### config.mk
export PLATFORM = asap7
export DESIGN_NAME = seq_stage_controller
export DESIGN_NICKNAME = d
export VERILOG_FILES = /design/src/rtl/seq_stage_controller.sv
export SDC_FILE = /design/constraint.sdc
export NUM_CORES = 1
export LEC_CHECK = 0
export BUFFER_PORTS_ARGS = -buffer_cell BUFx2_ASAP7_75t_R
export CORE_UTILIZATION = 59
export CORNER = TC
export CTS_CLUSTER_DIAMETER = 8
export DETAILED_ROUTE_END_ITERATION = 10
export GPL_TIMING_DRIVEN = 1
export PLACE_DENSITY_LB_ADDON = 0.15
export SYNTH_ARGS = -nofsm -noshare
export SYNTH_HDL_FRONTEND = slang
export SYNTH_SLANG_ARGS = --single-unit
### constraint.sdc
# times in ps, capacitances in fF
create_clock -name clk -period 450 [get_ports clk]
set_input_delay 0 -clock clk [delete_from_list [all_inputs] [get_ports clk]]
set_output_delay 0 -clock clk [all_outputs]
set_load 10 [all_outputs]
### src/rtl/seq_stage_controller.sv
// seq_stage_controller: multi-cycle sequencer for the Y86-64 SEQ datapath.
// Steps Fetch, Decode, Execute, Memory, Writeback and PC-update one stage per clock
// with one-hot stage enables, runs continuously (run) or single-steps (step), waits on
// a data-memory ready handshake, latches the architectural status and freezes in HALT
// on any non-AOK status.
//
// Parameters:
//   MEM_TIMEOUT  max MEM_WAIT cycles before a forced ADR halt (0 disables the timeout)
//   CNT_W        performance counter width (only with SEQ_PERF_CNT_EN)
// Ports:
//   clk, rst           clock (rising edge), asynchronous active-high reset
//   run, step          continuous run level, single-step request (sampled in IDLE)
//   status_in          datapath status: 00 AOK, 01 HLT, 10 ADR, 11 INS
//   mem_access         current instruction uses data memory (sampled in EXECUTE)
//   mem_ready          data memory completion, valid while mem_req=1
//   mem_req            data memory request
//   en_*               one-hot stage enables
//   instr_done         one-cycle retire pulse
//   stat               latched status
//   halted, busy       controller in HALT, instruction in flight
// Optional feature (macro SEQ_PERF_CNT_EN): cycle_cnt / retired_cnt counters.
module seq_stage_controller #(
  parameter int unsigned MEM_TIMEOUT = 15
`ifdef SEQ_PERF_CNT_EN
  ,
  parameter int unsigned CNT_W = 32
`endif
) (
  input  logic       clk,
  input  logic       rst,
  input  logic       run,
  input  logic       step,
  input  logic [1:0] status_in,
  input  logic       mem_access,
  input  logic       mem_ready,
  output logic       mem_req,
  output logic       en_fetch,
  output logic       en_decode,
  output logic       en_execute,
  output logic       en_mem,
  output logic       en_wb,
  output logic       en_pc,
  output logic       instr_done,
  output logic [1:0] stat,
  output logic       halted,
  output logic       busy
`ifdef SEQ_PERF_CNT_EN
  ,
  output logic [CNT_W-1:0] cycle_cnt,
  output logic [CNT_W-1:0] retired_cnt
`endif
);

  localparam int unsigned TimerW = (MEM_TIMEOUT > 0) ? $clog2(MEM_TIMEOUT + 1) : 1;

  typedef enum logic [3:0] {
    StIdle,
    StFetch,
    StDecode,
    StExecute,
    StMemory,
    StMemWait,
    StWriteback,
    StPcUpd,
    StHalt
  } state_e;

  state_e            state_q, state_d;
  logic [1:0]        stat_q, stat_d;
  logic [TimerW-1:0] wait_q, wait_d;
  // {fetch, decode, execute, mem, wb, pc, mem_req, instr_done, halted, busy}
  logic [9:0]        outs_q;
  logic              timeout_hit;

  // Outputs are registered from the next state so they always equal a decode of state_q.
  function automatic logic [9:0] decode_outs(input state_e s);
    case (s)
      StFetch:              decode_outs = 10'b1000000001;
      StDecode:             decode_outs = 10'b0100000001;
      StExecute:            decode_outs = 10'b0010000001;
      StMemory, StMemWait:  decode_outs = 10'b0001001001;
      StWriteback:          decode_outs = 10'b0000100001;
      StPcUpd:              decode_outs = 10'b0000010101;
      StHalt:               decode_outs = 10'b0000000010;
      default:              decode_outs = 10'b0000000000;
    endcase
  endfunction

  // Compares the post-increment count so the halt lands on the MEM_TIMEOUT-th wait cycle.
  assign timeout_hit = (MEM_TIMEOUT != 0) && ((32'(wait_q) + 32'd1) >= MEM_TIMEOUT);

  always_comb begin
    state_d = state_q;
    stat_d  = stat_q;
    wait_d  = wait_q;
    case (state_q)
      StIdle:    if (run || step) state_d = StFetch;
      StFetch: begin
        if (status_in != 2'b00) begin
          state_d = StHalt;
          stat_d  = status_in;
        end else begin
          state_d = StDecode;
        end
      end
      StDecode:  state_d = StExecute;
      StExecute: state_d = mem_access ? StMemory : StWriteback;
      StMemory, StMemWait: begin
        wait_d = (state_q == StMemory) ? '0 : wait_q + TimerW'(1);
        if (mem_ready) begin
          // Ready beats a coinciding timeout; an ADR status on completion still halts.
          if (status_in == 2'b10) begin
            state_d = StHalt;
            stat_d  = 2'b10;
          end else begin
            state_d = StWriteback;
          end
        end else if (state_q == StMemory) begin
          state_d = StMemWait;
        end else if (timeout_hit) begin
          state_d = StHalt;
          stat_d  = 2'b10;
        end
      end
      StWriteback: state_d = StPcUpd;
      StPcUpd: begin
        stat_d  = 2'b00;
        state_d = run ? StFetch : StIdle;
      end
      StHalt:  state_d = StHalt;
      default: state_d = StIdle;
    endcase
  end

  always_ff @(posedge clk or posedge rst) begin
    if (rst) begin
      state_q <= StIdle;
      stat_q  <= 2'b00;
      wait_q  <= '0;
      outs_q  <= '0;
    end else begin
      state_q <= state_d;
      stat_q  <= stat_d;
      wait_q  <= wait_d;
      outs_q  <= decode_outs(state_d);
    end
  end

  assign {en_fetch, en_decode, en_execute, en_mem, en_wb, en_pc,
          mem_req, instr_done, halted, busy} = outs_q;
  assign stat = stat_q;

`ifdef SEQ_PERF_CNT_EN
  logic [CNT_W-1:0] cycle_cnt_q, retired_cnt_q;

  // Both counters naturally freeze in HALT since busy and instr_done are low there.
  always_ff @(posedge clk or posedge rst) begin
    if (rst) begin
      cycle_cnt_q   <= '0;
      retired_cnt_q <= '0;
    end else begin
      if (busy)       cycle_cnt_q   <= cycle_cnt_q + CNT_W'(1);
      if (instr_done) retired_cnt_q <= retired_cnt_q + CNT_W'(1);
    end
  end

  assign cycle_cnt   = cycle_cnt_q;
  assign retired_cnt = retired_cnt_q;
`endif

endmodule

### asap7_excerpts/config.mk
# From asap7/config.mk (excerpt)
# The design's config.mk overrides what is set with ?=.
export DONT_USE_CELLS          = *x1p*_ASAP7* *xp*_ASAP7*
export DONT_USE_CELLS          += SDF* ICG*
export IO_PLACER_H             ?= M4
export IO_PLACER_V             ?= M5
export PLACE_DENSITY ?= 0.60
export MIN_ROUTING_LAYER       ?= M2
export MIN_CLK_ROUTING_LAYER   ?= M4
export MAX_ROUTING_LAYER       ?= M7
### asap7_excerpts/tech.lef
# From asap7/lef/asap7_tech_1x_201209.lef (excerpt)
LAYER M2
  TYPE ROUTING ;
  DIRECTION HORIZONTAL ;
  WIDTH 0.018 ;
  PITCH 0.045 0.036 ;
END M2
LAYER M3
  TYPE ROUTING ;
  DIRECTION VERTICAL ;
  PITCH 0.036 ;
  WIDTH 0.018 ;
END M3
LAYER M4
  TYPE ROUTING ;
  DIRECTION HORIZONTAL ;
  PITCH 0.048 ;
  WIDTH 0.024 ;
END M4
LAYER M5
  TYPE ROUTING ;
  DIRECTION VERTICAL ;
  PITCH 0.048 ;
  WIDTH 0.024 ;
END M5
LAYER M6
  TYPE ROUTING ;
  DIRECTION HORIZONTAL ;
  PITCH 0.064 ;
  WIDTH 0.032 ;
END M6
LAYER M7
  TYPE ROUTING ;
  DIRECTION VERTICAL ;
  PITCH 0.064 ;
  WIDTH 0.032 ;
  TYPE ROUTING ;
  DIRECTION VERTICAL ;
END M7
# From asap7/lef/asap7sc7p5t_28_R_1x_220121a.lef (excerpt)
SITE asap7sc7p5t
  CLASS CORE ;
  SIZE 0.054 BY 0.270 ;
END asap7sc7p5t
### asap7_excerpts/setRC.tcl
# From asap7/setRC.tcl (excerpt)
# Resistance in kohm and capacitance in fF, per um of wire. Final timing uses extracted values instead.
set_layer_rc -layer M2 -resistance 4.62311E-02 -capacitance 1.84542E-01
set_layer_rc -layer M3 -resistance 3.63251E-02 -capacitance 1.53955E-01
set_layer_rc -layer M4 -resistance 2.03083E-02 -capacitance 1.89434E-01
set_layer_rc -layer M5 -resistance 1.93005E-02 -capacitance 1.71593E-01
set_layer_rc -layer M6 -resistance 1.18619E-02 -capacitance 1.76146E-01
set_layer_rc -layer M7 -resistance 1.25311E-02 -capacitance 1.47030E-01
set_wire_rc -signal -resistance 3.23151E-02 -capacitance 1.73323E-01
set_wire_rc -clock -resistance 5.13971E-02 -capacitance 1.44549E-01
### asap7_excerpts/cells.lib
/* Excerpt of the cell library that the flow read, with its values unchanged. Cells: for some kinds
   of gate, the type with the most total area after synthesis of the first run. It also covers part
   of the worst setup path after layout of the first run. Some of that path's arcs have their delay
   table, with only the index points near the path's slews and loads. Of an arc's conditions, only
   those that set its delay on the path are kept. Units and nominal conditions, the same in each
   file, are given once. Other cells, attributes and tables are omitted. */
/* asap7/lib/NLDM/asap7sc7p5t_AO_RVT_TT_nldm_211120.lib.gz */
library (asap7sc7p5t_AO_RVT_TT_nldm_211120) {
  delay_model : table_lookup;
  capacitive_load_unit (1,ff);
  leakage_power_unit : "1pW";
  time_unit : "1ps";
  voltage_unit : "1V";
  nom_temperature : 25;
  nom_voltage : 0.7;
  operating_conditions (PVT_0P7V_25C) {
    process : 1;
    temperature : 25;
    voltage : 0.7;
  }
  lu_table_template (delay_template_7x7_x1) {
    variable_1 : input_net_transition;
    variable_2 : total_output_net_capacitance;
  }
  cell (AO21x2_ASAP7_75t_R) {
    area : 0.10206;
    pin (Y) {
      direction : output;
      function : "(A1 * A2) + (B)";
      max_capacitance : 92.16;
      timing () {
        related_pin : "B";
        timing_sense : positive_unate;
        timing_type : combinational;
        when : "(!A1 * A2)";
        cell_fall (delay_template_7x7_x1) {
          index_1 ("5, 10");
          index_2 ("1.44, 2.88, 5.76");
          values ( \
            "25.3696, 28.8538, 34.6081", \
            "26.6295, 30.1124, 35.8648" \
          );
        }
      }
    }
    pin (A1) {
      direction : input;
      capacitance : 0.556339;
    }
    pin (A2) {
      direction : input;
      capacitance : 0.5718;
    }
    pin (B) {
      direction : input;
      capacitance : 0.572446;
    }
  }
}
/* asap7/lib/NLDM/asap7sc7p5t_INVBUF_RVT_TT_nldm_220122.lib.gz */
library (asap7sc7p5t_INVBUF_RVT_TT_nldm_211120) {
  lu_table_template (delay_template_7x7_x1) {
    variable_1 : input_net_transition;
    variable_2 : total_output_net_capacitance;
  }
  cell (INVx1_ASAP7_75t_R) {
    area : 0.04374;
    leakage_power () {
      value : 51.1588;
    }
    pin (Y) {
      direction : output;
      function : "!A";
      max_capacitance : 46.08;
    }
    pin (A) {
      direction : input;
      capacitance : 0.619928;
    }
  }
  cell (INVx2_ASAP7_75t_R) {
    area : 0.05832;
    pin (Y) {
      direction : output;
      function : "!A";
      max_capacitance : 92.16;
      timing () {
        related_pin : "A";
        timing_sense : negative_unate;
        timing_type : combinational;
        cell_fall (delay_template_7x7_x1) {
          index_1 ("40, 80, 160, 320");
          index_2 ("5.76, 11.52");
          values ( \
            "24.2315, 34.7631", \
            "32.6405, 46.77", \
            "43.4081, 62.7872", \
            "57.5861, 84.5454" \
          );
        }
      }
    }
    pin (A) {
      direction : input;
      capacitance : 1.19281;
    }
  }
}
/* asap7/lib/NLDM/asap7sc7p5t_OA_RVT_TT_nldm_211120.lib.gz */
library (asap7sc7p5t_OA_RVT_TT_nldm_211120) {
  cell (OA21x2_ASAP7_75t_R) {
    area : 0.10206;
    leakage_power () {
      value : 177.822;
    }
    pin (Y) {
      direction : output;
      function : "(A1 * B) + (A2 * B)";
      max_capacitance : 92.16;
    }
    pin (A1) {
      direction : input;
      capacitance : 0.554684;
    }
    pin (A2) {
      direction : input;
      capacitance : 0.584891;
    }
    pin (B) {
      direction : input;
      capacitance : 0.572654;
    }
  }
}
/* asap7/lib/NLDM/asap7sc7p5t_SEQ_RVT_TT_nldm_220123.lib */
library (asap7sc7p5t_SEQ_RVT_TT_nldm_220123) {
  lu_table_template (delay_template_7x7) {
    variable_1 : input_net_transition;
    variable_2 : total_output_net_capacitance;
  }
  cell (DFFASRHQNx1_ASAP7_75t_R) {
    area : 0.37908;
    leakage_power () {
      value : 288.555;
    }
    pin (QN) {
      direction : output;
      function : "IQN";
      max_capacitance : 46.08;
      timing () {
        related_pin : "CLK";
        timing_sense : non_unate;
        timing_type : rising_edge;
        cell_rise (delay_template_7x7) {
          index_1 ("20, 40, 80");
          index_2 ("5.76, 11.52, 23.04");
          values ( \
            "84.197, 108.496, 154.343", \
            "89.7751, 114.05, 160.054", \
            "97.6775, 121.97, 167.944" \
          );
        }
      }
    }
    pin (CLK) {
      direction : input;
      capacitance : 0.462899;
    }
    pin (D) {
      direction : input;
      capacitance : 0.561679;
    }
    pin (RESETN) {
      direction : input;
      capacitance : 0.73979;
    }
    pin (SETN) {
      direction : input;
      capacitance : 1.07945;
    }
    ff (IQN,IQNN) {
      clear : "!SETN";
      clocked_on : "CLK";
      next_state : "!D";
      preset : "!RESETN";
    }
  }
}
/* asap7/lib/NLDM/asap7sc7p5t_SIMPLE_RVT_TT_nldm_211120.lib.gz */
library (asap7sc7p5t_SIMPLE_RVT_TT_nldm_211120) {
  lu_table_template (delay_template_7x7_x1) {
    variable_1 : input_net_transition;
    variable_2 : total_output_net_capacitance;
  }
  cell (AND5x1_ASAP7_75t_R) {
    area : 0.11664;
    pin (Y) {
      direction : output;
      function : "(A * B * C * D * E)";
      max_capacitance : 368.64;
      timing () {
        related_pin : "B";
        timing_sense : positive_unate;
        timing_type : combinational;
        cell_fall (delay_template_7x7_x1) {
          index_1 ("40, 80, 160");
          index_2 ("5.76, 11.52");
          values ( \
            "48.345, 67.0876", \
            "57.7204, 76.5729", \
            "70.7654, 89.5837" \
          );
        }
      }
    }
    pin (A) {
      direction : input;
      capacitance : 0.515454;
    }
    pin (B) {
      direction : input;
      capacitance : 0.467662;
    }
    pin (C) {
      direction : input;
      capacitance : 0.466734;
    }
    pin (D) {
      direction : input;
      capacitance : 0.468173;
    }
    pin (E) {
      direction : input;
      capacitance : 0.505024;
    }
  }
  cell (OR3x1_ASAP7_75t_R) {
    area : 0.08748;
    pin (Y) {
      direction : output;
      function : "(A) + (B) + (C)";
      max_capacitance : 46.08;
      timing () {
        related_pin : "C";
        timing_sense : positive_unate;
        timing_type : combinational;
        cell_fall (delay_template_7x7_x1) {
          index_1 ("10, 20, 40, 80");
          index_2 ("0.72, 1.44, 2.88");
          values ( \
            "29.074, 32.6708, 38.621", \
            "31.1625, 34.7543, 40.6799", \
            "34.8504, 38.4776, 44.4442", \
            "40.131, 43.9123, 50.0861" \
          );
        }
      }
    }
    pin (A) {
      direction : input;
      capacitance : 0.591509;
    }
    pin (B) {
      direction : input;
      capacitance : 0.553062;
    }
    pin (C) {
      direction : input;
      capacitance : 0.553348;
    }
  }
}
* Word level (Yosys, flattened, before mapping)
Memory sizes are Yosys's and may differ from the RTL's. A register that Yosys moved wholly into a read port is not among the register bits.
Index checks and enable logic that the tools add are counted.
** Word-level totals
- Output and inout bits :: 12
- Bits of input ports :: 8
- Flip-flop bits (word level) :: 10
- Memories kept :: 1
- ROM bits :: 160
** Memory list
- (name not given) :: words 16, bits a word 10, read ports 1, clocked after Yosys merged registers in 1, write ports 0, line 77 : case (s)
** Operators by class
- Equal/unequal tests :: 13
- Reductions and logical operators :: 6
- Add/subtract/negate cells :: 2
- Muxes and demuxes :: 16
- Magnitude comparators :: 1
** Operator list (number)
- $pmux W4 S8 :: 1
- $mux W4 :: 7
- $eq A4 B3 Y1 const B :: 4
- $mux W2 :: 6
- $ne A3 B3 Y1 const B :: 3
- $eq A4 B2 Y1 const B :: 2
- $pmux W2 S3 :: 1
- $add A4 B1 Y5 const B :: 1
- $ge A5 B4 Y1 const B :: 1
- $reduce_and A5 Y1 :: 1
- $add A4 B1 Y4 const B :: 1
- $eq A4 B1 Y1 const B :: 1
- $eq A4 B4 Y1 const B :: 1
- $logic_not A4 Y1 :: 1
- $reduce_bool A3 Y1 :: 1
- $eq A2 B2 Y1 const B :: 1
- $ne A2 B2 Y1 const B :: 1
- $reduce_bool A2 Y1 :: 1
- $reduce_or A2 Y1 :: 1
- $logic_or A1 B1 Y1 :: 1
- $mux W1 :: 1

* Longest topological paths before layout
Gate-level depths: netlist of the first run.
- Word-level depth :: 6
- Depth in mapped cells :: 7
- Mapped depth without buffers :: 5

* Least setup slack after synthesis of the first run
OpenSTA, ideal clock, no wires.
- Path type :: flip-flop to flip-flop
- From :: reg state_q[3]
- To :: reg stat_q[1] (netlist: stat[1])
- Arrival time :: 237.0 ps
- Buffers on the path :: 1
- Slack :: 204.2 ps
- Setup time :: 8.8 ps
- Period minus slack after synthesis :: 245.8 ps
- Cell stages (with the launch flop) :: 7
- Cell sequence :: DFFASRHQNx1 BUFx6f INVx4 OR3x2 OR3x2 AND2x2 OA21x2
** Between the ends
- Longest elaborated chain between the ends :: 4
** RTL lines
- start: declaration :: line 68 : state_e state_q, state_d;
- start signal: assignment :: line 137 : state_q <= StIdle;
- start signal: assignment :: line 142 : state_q <= state_d;
- $eq A4 B3 Y1 (on tied branches) :: line 96, 118
- $reduce_or A2 Y1 :: line 96 : case (state_q)
- $ne A3 B3 Y1 (no source line) / $reduce_bool A3 Y1 (equally long branches)
- $reduce_and A5 Y1 (no source line)
- end signal: assignment :: line 143 : stat_q <= stat_d;
- end: declaration :: line 69 : logic [1:0] stat_q, stat_d;
Several ways; a longest one is shown, not always the timed one.
A chain may end at the register's enable or synchronous reset.

* Final worst setup path of the first run
- From :: reg state_q[0]
- To :: reg outs_q[0]
** Between the ends
- Longest elaborated chain between the ends :: 4
** RTL lines
- $eq A4 B3 Y1 / $mux W4 (equally long branches) :: line 96, 118, 120
- $mux W4 :: line 118 : end else if (state_q == StMemory) begin
- $mux W4 :: line 110 : if (mem_ready) begin
- $pmux W4 S8 * :: line 96
- end: declaration :: line 72 : logic [9:0] outs_q;
Every way passes the cells marked *; elsewhere a longest branch is shown, timed or not.

* The excerpt's cells in the synthesized netlist of the first run
** Cells by type
- DFFASRHQNx1 :: number 17, area 6.444 µm²
- OA21x2 :: number 7, area 0.714 µm²
- INVx1 :: number 16, area 0.700 µm²
- OR3x1 :: number 5, area 0.437 µm²
- AND5x1 :: number 1, area 0.117 µm²
- INVx2 :: number 2, area 0.117 µm²
- AO21x2 :: number 1, area 0.102 µm²
- types not in the excerpt (26) :: number 57, area 5.788 µm²
- total :: number 106, area 14.420 µm²

* Worst setup path after layout of the first run, arc by arc
Loads are pin plus wire capacitance. Wire resistance can move a delay away from a plain table lookup.
** Launch
- Path type :: flip-flop to flip-flop
- Launch clock arrival :: 44.0 ps
** Arcs
- DFFASRHQNx1 :: arc CLK->QN, edges rise->rise, input wire delay 0.0 ps, input slew 28.2 ps, load 10.62 fF, arc delay 106.2 ps
- INVx2 :: arc A->Y, edges rise->fall, input wire delay 2.1 ps, input slew 109.1 ps, load 6.10 fF, arc delay 37.2 ps
- AND5x1 :: arc B->Y, edges fall->fall, input wire delay 0.7 ps, input slew 44.9 ps, load 0.65 fF, arc delay 32.8 ps
- AO21x2 :: arc B->Y, edges fall->fall, input wire delay 0.0 ps, input slew 9.7 ps, load 1.24 fF, arc delay 26.1 ps
- OR3x1 :: arc C->Y, edges fall->fall, input wire delay 0.0 ps, input slew 10.6 ps, load 2.59 fF, arc delay 37.4 ps
- OR3x1 :: arc C->Y, edges fall->fall, input wire delay 0.3 ps, input slew 25.1 ps, load 0.70 fF, arc delay 32.0 ps
** At the end point
- Arrival time :: 318.8 ps
- Required time :: 493.0 ps
- Slack :: 174.2 ps

==> results of run 1 <==
## worst min-delay path, cell delays in order
cell and delay [ps]:
BUFx2 15, BUFx2 17, INVx1 54
## report_power, final
group          internal (mW)  leakage (nW)  total, mW  switching [mW]
Clock                0.00906         0.273     0.0225          0.0134
Sequential            0.0608          2.67     0.0855          0.0247
Combinational         0.0582          8.77      0.145          0.0868
## through the flow
step / utilization, % / instance area (µm²)
finish: 73.2 / 17.5
global placement: 70.1 / 16.8
global route: 73.2 / 17.5
floorplan: - / 15.1
detailed placement: 70.1 / 16.8
CTS: 73.2 / 17.5
## kinds of logic after synthesis
group | share of synthesized area [%]
AO/OA/AOI/OAI | 16.8
adder cells (fa/ha/maj) | 0.910
XOR/XNOR | 1.11
flip-flops | 44.7
other | 0.303
buffers and inverters | 13.0
AND/OR/NAND/NOR | 23.2
## layout by cell type (no fill, tap or decap), types with 2 or more instances in the layout
cell / count
DFFASRHQNx1: 17
TIEHIx1: 17
AO32x1: 2
AO21x1: 6
OR4x1: 2
BUFx2: 29
AOI21x1: 4
INVx2: 2
AND3x1: 5
INVx1: 16
NOR2x1: 3
OA21x2: 7
OR3x2: 2
NAND2x1: 8
OR3x1: 5
AND2x2: 3
## timing repair
item	4_1_cts	5_1_grt
hold endpoints to repair	23	0
resized for setup	0	0
hold buffers	6	0
## sequential cells by signal, indices dropped and copies added, names as in the netlist
signal / cells
stat: 2
outs_q: 7
wait_q: 4
state_q: 4
## metal layers
layer	vias up	wire length, µm
M3	82	117
M6	0	0
M2	556	88
M1	403	-
M7	-	0
M5	0	5
M4	14	29
## cell type report
cell class | count | area (µm²) | share of cell area, %
multi-input cells | 60 | 6.05 | 34.6
well taps | 36 | 1.05 | 6.01
clock buffers | 4 | 0.292 | 1.67
flip-flops and latches | 17 | 6.44 | 36.9
tie cells | 17 | 0.744 | 4.25
inverters | 21 | 1.08 | 6.17
repair buffers | 25 | 1.82 | 10.4
## path summary, 6_finish.rpt
path                                        from               endpoint  slack, ps  cells after the start
max                         state_q[0]$_DFF_PP0_    outs_q[0]$_DFF_PP0_        174                      5
min                                          rst    stat[0]$_DFFE_PP0P_       -0.6                      3
max reg2reg                 state_q[0]$_DFF_PP0_    outs_q[0]$_DFF_PP0_        174                      5
min reg2reg                wait_q[2]$_DFFE_PP0P_  wait_q[2]$_DFFE_PP0P_         67                      1
max in group asynchronous                    rst    outs_q[5]$_DFF_PP0_        419                      3
min in group clk                      mem_access    outs_q[5]$_DFF_PP0_          1                      4
==> summary.txt, run 1 <==
Status
  • Status: complete, but fails checks
  • Violated checks: hold timing

STA
  • FMAX: about 3600 MHz
  • Setup TNS: 0 ps
  • Minimum clock period: 276 ps
  • Unrepaired setup endpoints after global routing: false
  • Setup violators final: 0
  • Worst setup margin: ~170 ps
  • Least-Margin Pin Slew: 142 ps
  • Rel. slew slack: between 50% and 60%
  • Clk_skew: roughly 3.3 ps
  • Final Max Slew Viols: 0
  • Hold_ws: -0.631 ps
  • Final hold vios: 2
  • Final Cycle Share: between 60% and 70%

Worst setup path
  • Critical-path maximum fanout: 13
  • CP peak stage delay: between 100 and 150 ps
  • CP startpoint kind: flop
  • Critical path class: reg2reg
  • Most frequent CP cell: OR3x1
  • Crit-path leading delay family: flip-flops
  • Crit path buffers/inverters: 1
  • Required time of the critical path: ~490 ps
  • Crit path capture type: flop
  • Slowest CP cell: DFFASRHQNx1
  • Crit path cell chain: INVx2 -> AND5x1 -> AO21x2 -> OR3x1 -> OR3x1
  • Worst Path Arrival: roughly 320 ps

Synth
  • Mapped Area: around 14 µm²
  • Top-count cell post-synth: DFFASRHQNx1
  • Yosys warns: 1
  • Post-Syn Area per Cell: roughly 0.14 µm²
  • #FFs+latches synth: 17
  • Seq/Total Area, Yosys: between 40% and 50%
  • Yosys top cell area share: between 40% and 50%
  • Synth async-reset ratio: 100%
  • Synth area leader: DFFASRHQNx1
  • Post-synth cell types: 33
  • Area contributors post-synth: DFFASRHQNx1, OA21x2, INVx1
  • Commonest cells in the netlist: DFFASRHQNx1, INVx1, NAND2x1
  • Post-synthesis instance total: ~110
  • Synth Flop Type: DFFASRHQNx1

Placement
  • Pre-CTS setup slack: 176 ps
  • Inst Count DP: 170
  • Gpl congestion: about 0.52
  • PortBufs: 19
  • Post-detail-place hpwl: around 180 µm

Die
  • Die height: roughly 7 µm
  • Starting density of the core: 60.4%
  • Full die area: 48.2 µm²
  • DIE WIDTH: between 6 and 7 µm
  • Core area: between 20 and 25 µm²
  • Floorplan row count: 18
  • I/O pin count: 20

Clocking
  • CTS tree: built
  • Clock Tree Root: BUFx2
  • Total CTS buffers: 3
  • Worst-path clk slew: around 28 ps
  • # H-tree levels: 1
  • Clk Latency, worst-skew pair: between 40 and 50 ps
  • Buffers from clock root to sink, at most: 2
  • Postcts setup bufs: 0
  • CTS sink count: 17

Layout
  • Layout Cells excl Fill: 180
  • Fillers: 145
  • Layout area overhead: 21.2%
  • Fraction of layout cells with a size suffix above 1: a little under two fifths
  • Ant. Diodes: 0
  • Total Nets Final: about 150

Job
  • Max cap viols: 0

Global route
  • Grt ovf: 0
  • Busiest grt layer: M2
  • M3 usage: between 10% and 20%
  • First-pass GRT wire length: approximately 420 µm
  • Global-route usage over all layers: roughly 6.7%
  • Largest net degree at the start of global routing: 18
  • Vias in the first global route: 928
  • M4 global-route usage: 2.04%
  • M2 global-route usage: about 15%

Power and ir drop
  • Maximum vdd drop: 0.00759 V
  • LEAKAGE: about 12 nW
  • Total power: roughly 0.25 mW
  • Pwr dens: roughly 14,000 nW/µm²

Route
  • Vias per std cell: about 5.9
  • Pre-antenna DRT Iters: 2
  • WL/cell: 1.34 µm
  • DR iter-0 viols: 5
  • Total wire length: ~240 µm
  • Detail Route Antenna Nets: 0
  • Via count: roughly 1,100
  • Remaining DRCs: 0

Hold path
  • Worst hold path class: in2async
Power figures use the tool's default switching activity.
==> inputs of run 2 (changes only) <==
--- a/config.mk
+++ b/config.mk
@@ -6,7 +6,7 @@
 export NUM_CORES = 1
 export LEC_CHECK = 0
 export BUFFER_PORTS_ARGS = -buffer_cell BUFx2_ASAP7_75t_R
-export CORE_UTILIZATION = 59
+export CORE_UTILIZATION = 55
 export CORNER = TC
 export CTS_CLUSTER_DIAMETER = 8
 export DETAILED_ROUTE_END_ITERATION = 10
==> constraint.sdc (replaced) <==
# times in ps, capacitances in fF
create_clock -name clk -period 255 [get_ports clk]
set_input_delay 0 -clock clk [delete_from_list [all_inputs] [get_ports clk]]
set_output_delay 0 -clock clk [all_outputs]
set_load 10 [all_outputs]
==> run 2 against run 1 <==
Against the previous run: global-route usage up 0.19 points; maximum frequency up 11%; core utilization increased by 2.0 points; final cell count increased by 6.1%; the flow now finishes without violations; design area rose by 6.2%; non-clock buffer count grew 11; via count increased by 5.8%; critical path depth stayed put; clock power up 140%; sequential share of layout area is 2.1 points lower; first-iteration DRC count grew to 2.6 times the previous value.
==> summary.txt, run 2 (synthesized netlist as in run 1, its figures left out) <==
Layout
  • Total Nets Final: 164 (was 153)
  • Top Registers: outs_q x7, state_q x4, wait_q x4 (unchanged)
  • Max reg flops: 7 (unchanged)
  • Fraction of layout cells with a size suffix above 1: 41.3% (was 36.8%)
  • Commonest cells after routing, fill and taps aside: BUFx2, DFFASRHQNx1, TIEHIx1 (unchanged)
  • Most common cell after layout, fill and taps aside: BUFx2 (unchanged)
  • Ant. Diodes: 0 (unchanged)
  • Layout area overhead: 28.7% (was 21.2%)
  • Biggest register: outs_q (unchanged)

Power and ir drop
  • Pwr dens: 26,400 nW/µm² (was 14,500 nW/µm²)
  • LEAKAGE: 13.5 nW (was 11.7 nW)
  • Maximum vdd drop: 0.0154 V (was 0.00759 V)

Die
  • I/O pin count: 20 (unchanged)
  • Full die area: 50.7 µm² (was 48.2 µm²)
  • Core area: 24.7 µm² (was 23.9 µm²)
  • Die height: 7.12 µm (was 6.94 µm)
  • Starting density of the core: 58.5% (was 60.4%)
  • Floorplan row count: 18 (unchanged)
  • DIE WIDTH: 7.12 µm (was 6.94 µm)

Worst setup path
  • Critical path class: reg2reg (unchanged)
  • Reg2Reg Setup Slack: 6 ps (was 174 ps)
  • CP peak stage delay: 95 ps (was 106 ps)
  • Reg2Reg Depth: 5 (unchanged)
  • Crit path cell chain: NAND2x1 -> OR5x1 -> AND3x1 -> AND2x2 -> OA21x2 (was INVx2 -> AND5x1 -> AO21x2 -> OR3x1 -> OR3x1)
  • Crit path buffers/inverters: 0 (was 1)
  • Reg2reg start: state_q[2]$_DFF_PP0_ (was state_q[0]$_DFF_PP0_)
  • Slowest CP cell: DFFASRHQNx1 (unchanged)
  • R2R Path End: stat[1]$_DFFE_PP0P_ (was outs_q[0]$_DFF_PP0_)
  • Worst Path Arrival: 278 ps (was 319 ps)
  • Crit path capture type: flop (unchanged)
  • Crit-path leading delay family: simple AND/OR/NAND/NOR gates (was flip-flops)
  • CP startpoint kind: flop (unchanged)
  • Critical-path maximum fanout: 7 (was 13)
  • Required time of the critical path: 284 ps (was 493 ps)

Clocking
  • CTS Hold Bufs: 7 (was 6)
  • # H-tree levels: 1 (unchanged)
  • Worst-path clk slew: 31 ps (was 28 ps)
  • Buffers from clock root to sink, at most: 2 (unchanged)
  • Clock Tree Root: BUFx2 (unchanged)
  • PostCTS Resize Cnt: 0 (unchanged)
  • Postcts setup bufs: 0 (unchanged)
  • CTS sink count: 17 (unchanged)
  • Clk Latency, worst-skew pair: 45 ps (was 44 ps)
  • Total CTS buffers: 3 (unchanged)
  • CTS tree: built (unchanged)

Route
  • Total wire length: 260 µm (was 241 µm)
  • Vias per std cell: 5.84 (was 5.86)
  • WL/cell: 1.36 µm (was 1.34 µm)
  • Remaining DRCs: 0 (unchanged)
  • Via count: 1,116 (was 1,055)
  • Pre-antenna DRT Iters: 2 (unchanged)
  • DR iter-0 viols: 13 (was 5)
  • Detail Route Antenna Nets: 0 (unchanged)

Status
  • Status: finished, final reports clean (was complete, but fails checks)

Global route
  • Grt ovf: 0 (unchanged)
  • Global-route usage over all layers: 6.87% (was 6.69%)
  • Vias in the first global route: 1,040 (was 928)
  • First-pass GRT wire length: 457 µm (was 420 µm)
  • Largest net degree at the start of global routing: 18 (unchanged)

STA
  • Hold_ws: 0.715 ps (was -0.631 ps)
  • FMAX: 4020 MHz (was 3630 MHz)
  • Setup TNS: 0 ps (unchanged)
  • Final hold vios: 0 (was 2)
  • Setup violators final: 0 (unchanged)
  • Rel. slew slack: 55.3% (was 55.7%)
  • Final Max Slew Viols: 0 (unchanged)
  • Least-Margin Pin Slew: 143 ps (was 142 ps)
  • Clk_skew: 3.71 ps (was 3.34 ps)
  • Unrepaired setup endpoints after global routing: false (unchanged)
  • Minimum clock period: 249 ps (was 276 ps)
  • Final Cycle Share: 97.6% (was 61.3%)

Job
  • Max cap viols: 0 (unchanged)

Placement
  • Gpl congestion: 0.491 (was 0.520)
  • Post-detail-place hpwl: 203 µm (was 180 µm)
  • PortBufs: 19 (unchanged)

Hold path
  • Worst hold path class: in2async (unchanged)
[run 2: final cells by class]
type                            count  area [µm²]
Sequential cell                    17        6.44
Fill cell                         137        6.11
Multi-Input combinational cell     60        6.05
Timing Repair Buffer               36        2.77
Inverter                           21        1.08
Tap cell                           36        1.05
Tie cell                           17       0.744
Clock buffer                        4       0.423
[run 2: power breakdown]
part	switching [mW]	internal [mW]
Sequential	0.0308	0.107
Clock	0.0252	0.0285
Combinational	0.173	0.125
[run 2: per-stage QoR]
step	util, %	instance area (µm²)	power [mW]	worst slack, ps	cells
final	75.2	18.6	0.489	6.23	191
after global placement	71.5	17.6	0.429	12.3	180
after floorplan	-	15.1	0.388	9.19	122
after CTS	75.2	18.6	0.489	8.32	191
after detailed placement	71.5	17.6	0.432	10.3	180
after global routing	75.2	18.6	0.504	1.01	191
[run 2: tightest hold or removal path: cells and delay by family]
kind,cells,cell delay [ps]
buf+inv,3,87
[run 2: worst max path at each step]
stage,start,endpoint,slack (ps),cells past startpoint
2_1_floorplan,state_q[3]$_DFF_PP0_,stat[1]$_DFFE_PP0P_,9,6
3_3_place_gp,state_q[2]$_DFF_PP0_,outs_q[6]$_DFF_PP0_,12,5
3_5_place_dp,state_q[2]$_DFF_PP0_,outs_q[6]$_DFF_PP0_,10,5
4_1_cts,state_q[2]$_DFF_PP0_,stat[1]$_DFFE_PP0P_,8,5
5_1_grt,state_q[2]$_DFF_PP0_,stat[1]$_DFFE_PP0P_,1,5
6_report,state_q[2]$_DFF_PP0_,stat[1]$_DFFE_PP0P_,6,5
[run 2: layer usage]
| metal | vias up | GRT usage [%] | wire, µm |
|---|---|---|---|
| M1 | 425 | - | - |
| M2 | 606 | 15.8 | 99 |
| M3 | 79 | 14.0 | 129 |
| M4 | 6 | 2.17 | 28 |
| M5 | 0 | 1.45 | 3 |
| M6 | 0 | 0 | 0 |
| M7 | - | 0 | 0 |
==> inputs of run 3 (changes only) <==
--- a/config.mk
+++ b/config.mk
@@ -6,7 +6,10 @@
 export NUM_CORES = 1
 export LEC_CHECK = 0
 export BUFFER_PORTS_ARGS = -buffer_cell BUFx2_ASAP7_75t_R
-export CORE_UTILIZATION = 55
+export CELL_PAD_IN_SITES_DETAIL_PLACEMENT = 1
+export CELL_PAD_IN_SITES_GLOBAL_PLACEMENT = 2
+export CORE_ASPECT_RATIO = 2
+export CORE_UTILIZATION = 36
 export CORNER = TC
 export CTS_CLUSTER_DIAMETER = 8
 export DETAILED_ROUTE_END_ITERATION = 10
==> run 3 against run 2 <==
Against the previous run: flip-flop and latch count did not move; highest routed layer unchanged; global-route usage fell by 1.0 points; setup slack improved by 5.2 ps.
==> summary.txt, run 3 (synthesized netlist as in run 1, its figures left out) <==
Route
  • Total wire length: 325 µm (was 260 µm)
  • WL/cell: 1.50 µm (was 1.36 µm)
  • DR iter-0 viols: 10 (was 13)
  • Vias per std cell: 5.09 (was 5.84)
  • Remaining DRCs: 0 (unchanged)
  • Pre-antenna DRT Iters: 2 (unchanged)
  • Via count: 1,105 (was 1,116)
  • Detail Route Antenna Nets: 0 (unchanged)

STA
  • Final hold vios: 0 (unchanged)
  • Worst setup margin: 11.4 ps (was 6.23 ps)
  • Clk_skew: 3.72 ps (was 3.71 ps)
  • Setup violators final: 0 (unchanged)
  • Least-Margin Pin Slew: 142 ps (was 143 ps)
  • Final Cycle Share: 95.5% (was 97.6%)
  • Final Max Slew Viols: 0 (unchanged)
  • Hold_ws: 0.228 ps (was 0.715 ps)
  • Setup TNS: 0 ps (unchanged)
  • Minimum clock period: 244 ps (was 249 ps)
  • FMAX: 4100 MHz (was 4020 MHz)
  • Unrepaired setup endpoints after global routing: false (unchanged)
  • Rel. slew slack: 55.6% (was 55.3%)

Power and ir drop
  • Clock power share: 8.5% (was 11.0%)
  • Sw Ratio: 48.5% (was 46.7%)
  • P_int: 0.248 mW (was 0.261 mW)
  • Pwr dens: 25,100 nW/µm² (was 26,400 nW/µm²)
  • Maximum vdd drop: 0.00620 V (was 0.0154 V)
  • Flop pwr share: 27.7% (was 28.2%)
  • Switch Pwr: 0.233 mW (was 0.229 mW)
  • LEAKAGE: 13.2 nW (was 13.5 nW)
  • Total power: 0.481 mW (was 0.489 mW)
  • Gate power share: 63.7% (was 60.8%)

Layout
  • Commonest cells after routing, fill and taps aside: BUFx2, DFFASRHQNx1, TIEHIx1 (unchanged)
  • Top Registers: outs_q x7, state_q x4, wait_q x4 (unchanged)
  • Most common cell after layout, fill and taps aside: BUFx2 (unchanged)
  • Ant. Diodes: 0 (unchanged)
  • Max reg flops: 7 (unchanged)
  • Layout area overhead: 32.8% (was 28.7%)
  • Fraction of layout cells with a size suffix above 1: 40.5% (was 41.3%)
  • Post-route cell area: 19.1 µm² (was 18.6 µm²)
  • Layout Cells excl Fill: 217 (was 191)
  • Total Nets Final: 162 (was 164)
  • Biggest register: outs_q (unchanged)
  • Fillers: 286 (was 137)
  • Final Util: 50.0% (was 75.2%)

Die
  • Floorplan row count: 32 (was 18)
  • Core area: 38.3 µm² (was 24.7 µm²)
  • Die height: 11.0 µm (was 7.12 µm)
  • Starting density of the core: 37.7% (was 58.5%)
  • Full die area: 70.9 µm² (was 50.7 µm²)
  • DIE WIDTH: 6.48 µm (was 7.12 µm)
  • I/O pin count: 20 (unchanged)

Clocking
  • PostCTS Resize Cnt: 0 (unchanged)
  • # H-tree levels: 1 (unchanged)
  • Worst-path clk slew: 31 ps (about the same)
  • Clk Latency, worst-skew pair: 45 ps (about the same)
  • Total CTS buffers: 3 (unchanged)
  • CTS sink count: 17 (unchanged)
  • CTS tree: built (unchanged)
  • Clock Tree Root: BUFx2 (unchanged)
  • Buffers from clock root to sink, at most: 2 (unchanged)

Placement
  • Placed Area: 18.4 µm² (was 17.6 µm²)
  • Gpl congestion: 0.534 (was 0.491)
  • Pre-CTS setup slack: 13.7 ps (was 10.3 ps)
  • Post-detail-place hpwl: 271 µm (was 203 µm)
  • Inst Count DP: 207 (was 180)
  • PortBufs: 19 (unchanged)

Global route
  • Grt ovf: 0 (unchanged)
  • Vias in the first global route: 1,132 (was 1,040)
  • First-pass GRT wire length: 519 µm (was 457 µm)
  • Largest net degree at the start of global routing: 18 (unchanged)
  • Global-route usage over all layers: 5.87% (was 6.87%)

Worst setup path
  • Reg2Reg Depth: 5 (unchanged)
  • Crit path capture type: flop (unchanged)
  • CP startpoint kind: flop (unchanged)
  • Critical-path maximum fanout: 6 (was 7)
  • Reg2Reg Setup Slack: 11 ps (was 6 ps)
  • Worst Path Arrival: 271 ps (was 278 ps)
  • R2R Path End: wait_q[1]$_DFFE_PP0P_ (was stat[1]$_DFFE_PP0P_)
  • Critical path class: reg2reg (unchanged)
  • Required time of the critical path: 282 ps (was 284 ps)
  • Reg2reg start: state_q[1]$_DFF_PP0_ (was state_q[2]$_DFF_PP0_)

Job
  • Max cap viols: 0 (unchanged)

Status
  • Status: finished, final reports clean (unchanged)

Hold path
  • Worst hold path class: in2async (unchanged)
[run 3: worst max path at each step]
| stage | startpoint | to | slack, ps |
|---|---|---|---|
| after floorplan | state_q[3]$_DFF_PP0_ | stat[1]$_DFFE_PP0P_ | 9 |
| final | state_q[1]$_DFF_PP0_ | wait_q[1]$_DFFE_PP0P_ | 11 |
| after global placement | state_q[3]$_DFF_PP0_ | stat[1]$_DFFE_PP0P_ | 18 |
| after detailed placement | state_q[1]$_DFF_PP0_ | stat[1]$_DFFE_PP0P_ | 14 |
| after global routing | state_q[1]$_DFF_PP0_ | stat[1]$_DFFE_PP0P_ | 6 |
| after CTS | state_q[1]$_DFF_PP0_ | wait_q[1]$_DFFE_PP0P_ | 14 |
[run 3: layout make-up]
class | instances | area [µm²] | share of cell area [%]
clock buffers | 4 | 0.292 | 1.52
inverters | 21 | 1.08 | 5.64
multi-input cells | 60 | 6.05 | 31.6
flip-flops and latches | 17 | 6.44 | 33.7
well taps | 64 | 1.87 | 9.75
tie cells | 17 | 0.744 | 3.88
repair buffers | 34 | 2.67 | 13.9
[run 3: worst max-delay path, cell delays in order, from the launching register on]
cell and delay, ps:
DFFASRHQNx1 87, INVx3 20, OR3x2 39, BUFx3 25
OR4x1 43, OAI21x1 10
[run 3: layer usage]
layer	track usage, %	routed length (µm)	vias to the layer above
M5	1.94	9	0
M4	1.67	16	11
M2	9.37	100	627
M3	14.8	199	46
M6	0	0	0
M7	0	0	-
M1	-	-	421
[run 3: power by group through the flow]
stage | Sequential [mW] | Combinational (mW) | Clock [mW]
4_1_cts | 0.134 | 0.307 | 0.0409
5_1_grt | 0.135 | 0.319 | 0.0430
3_3_place_gp | 0.135 | 0.301 | 0
6_report | 0.133 | 0.306 | 0.0411
3_5_place_dp | 0.136 | 0.303 | 0
2_1_floorplan | 0.128 | 0.259 | 0
[run 3: timing repair]
item	in CTS	in global routing
setup buffers	0	0
hold buffers	6	0
hold endpoints to repair	22	0
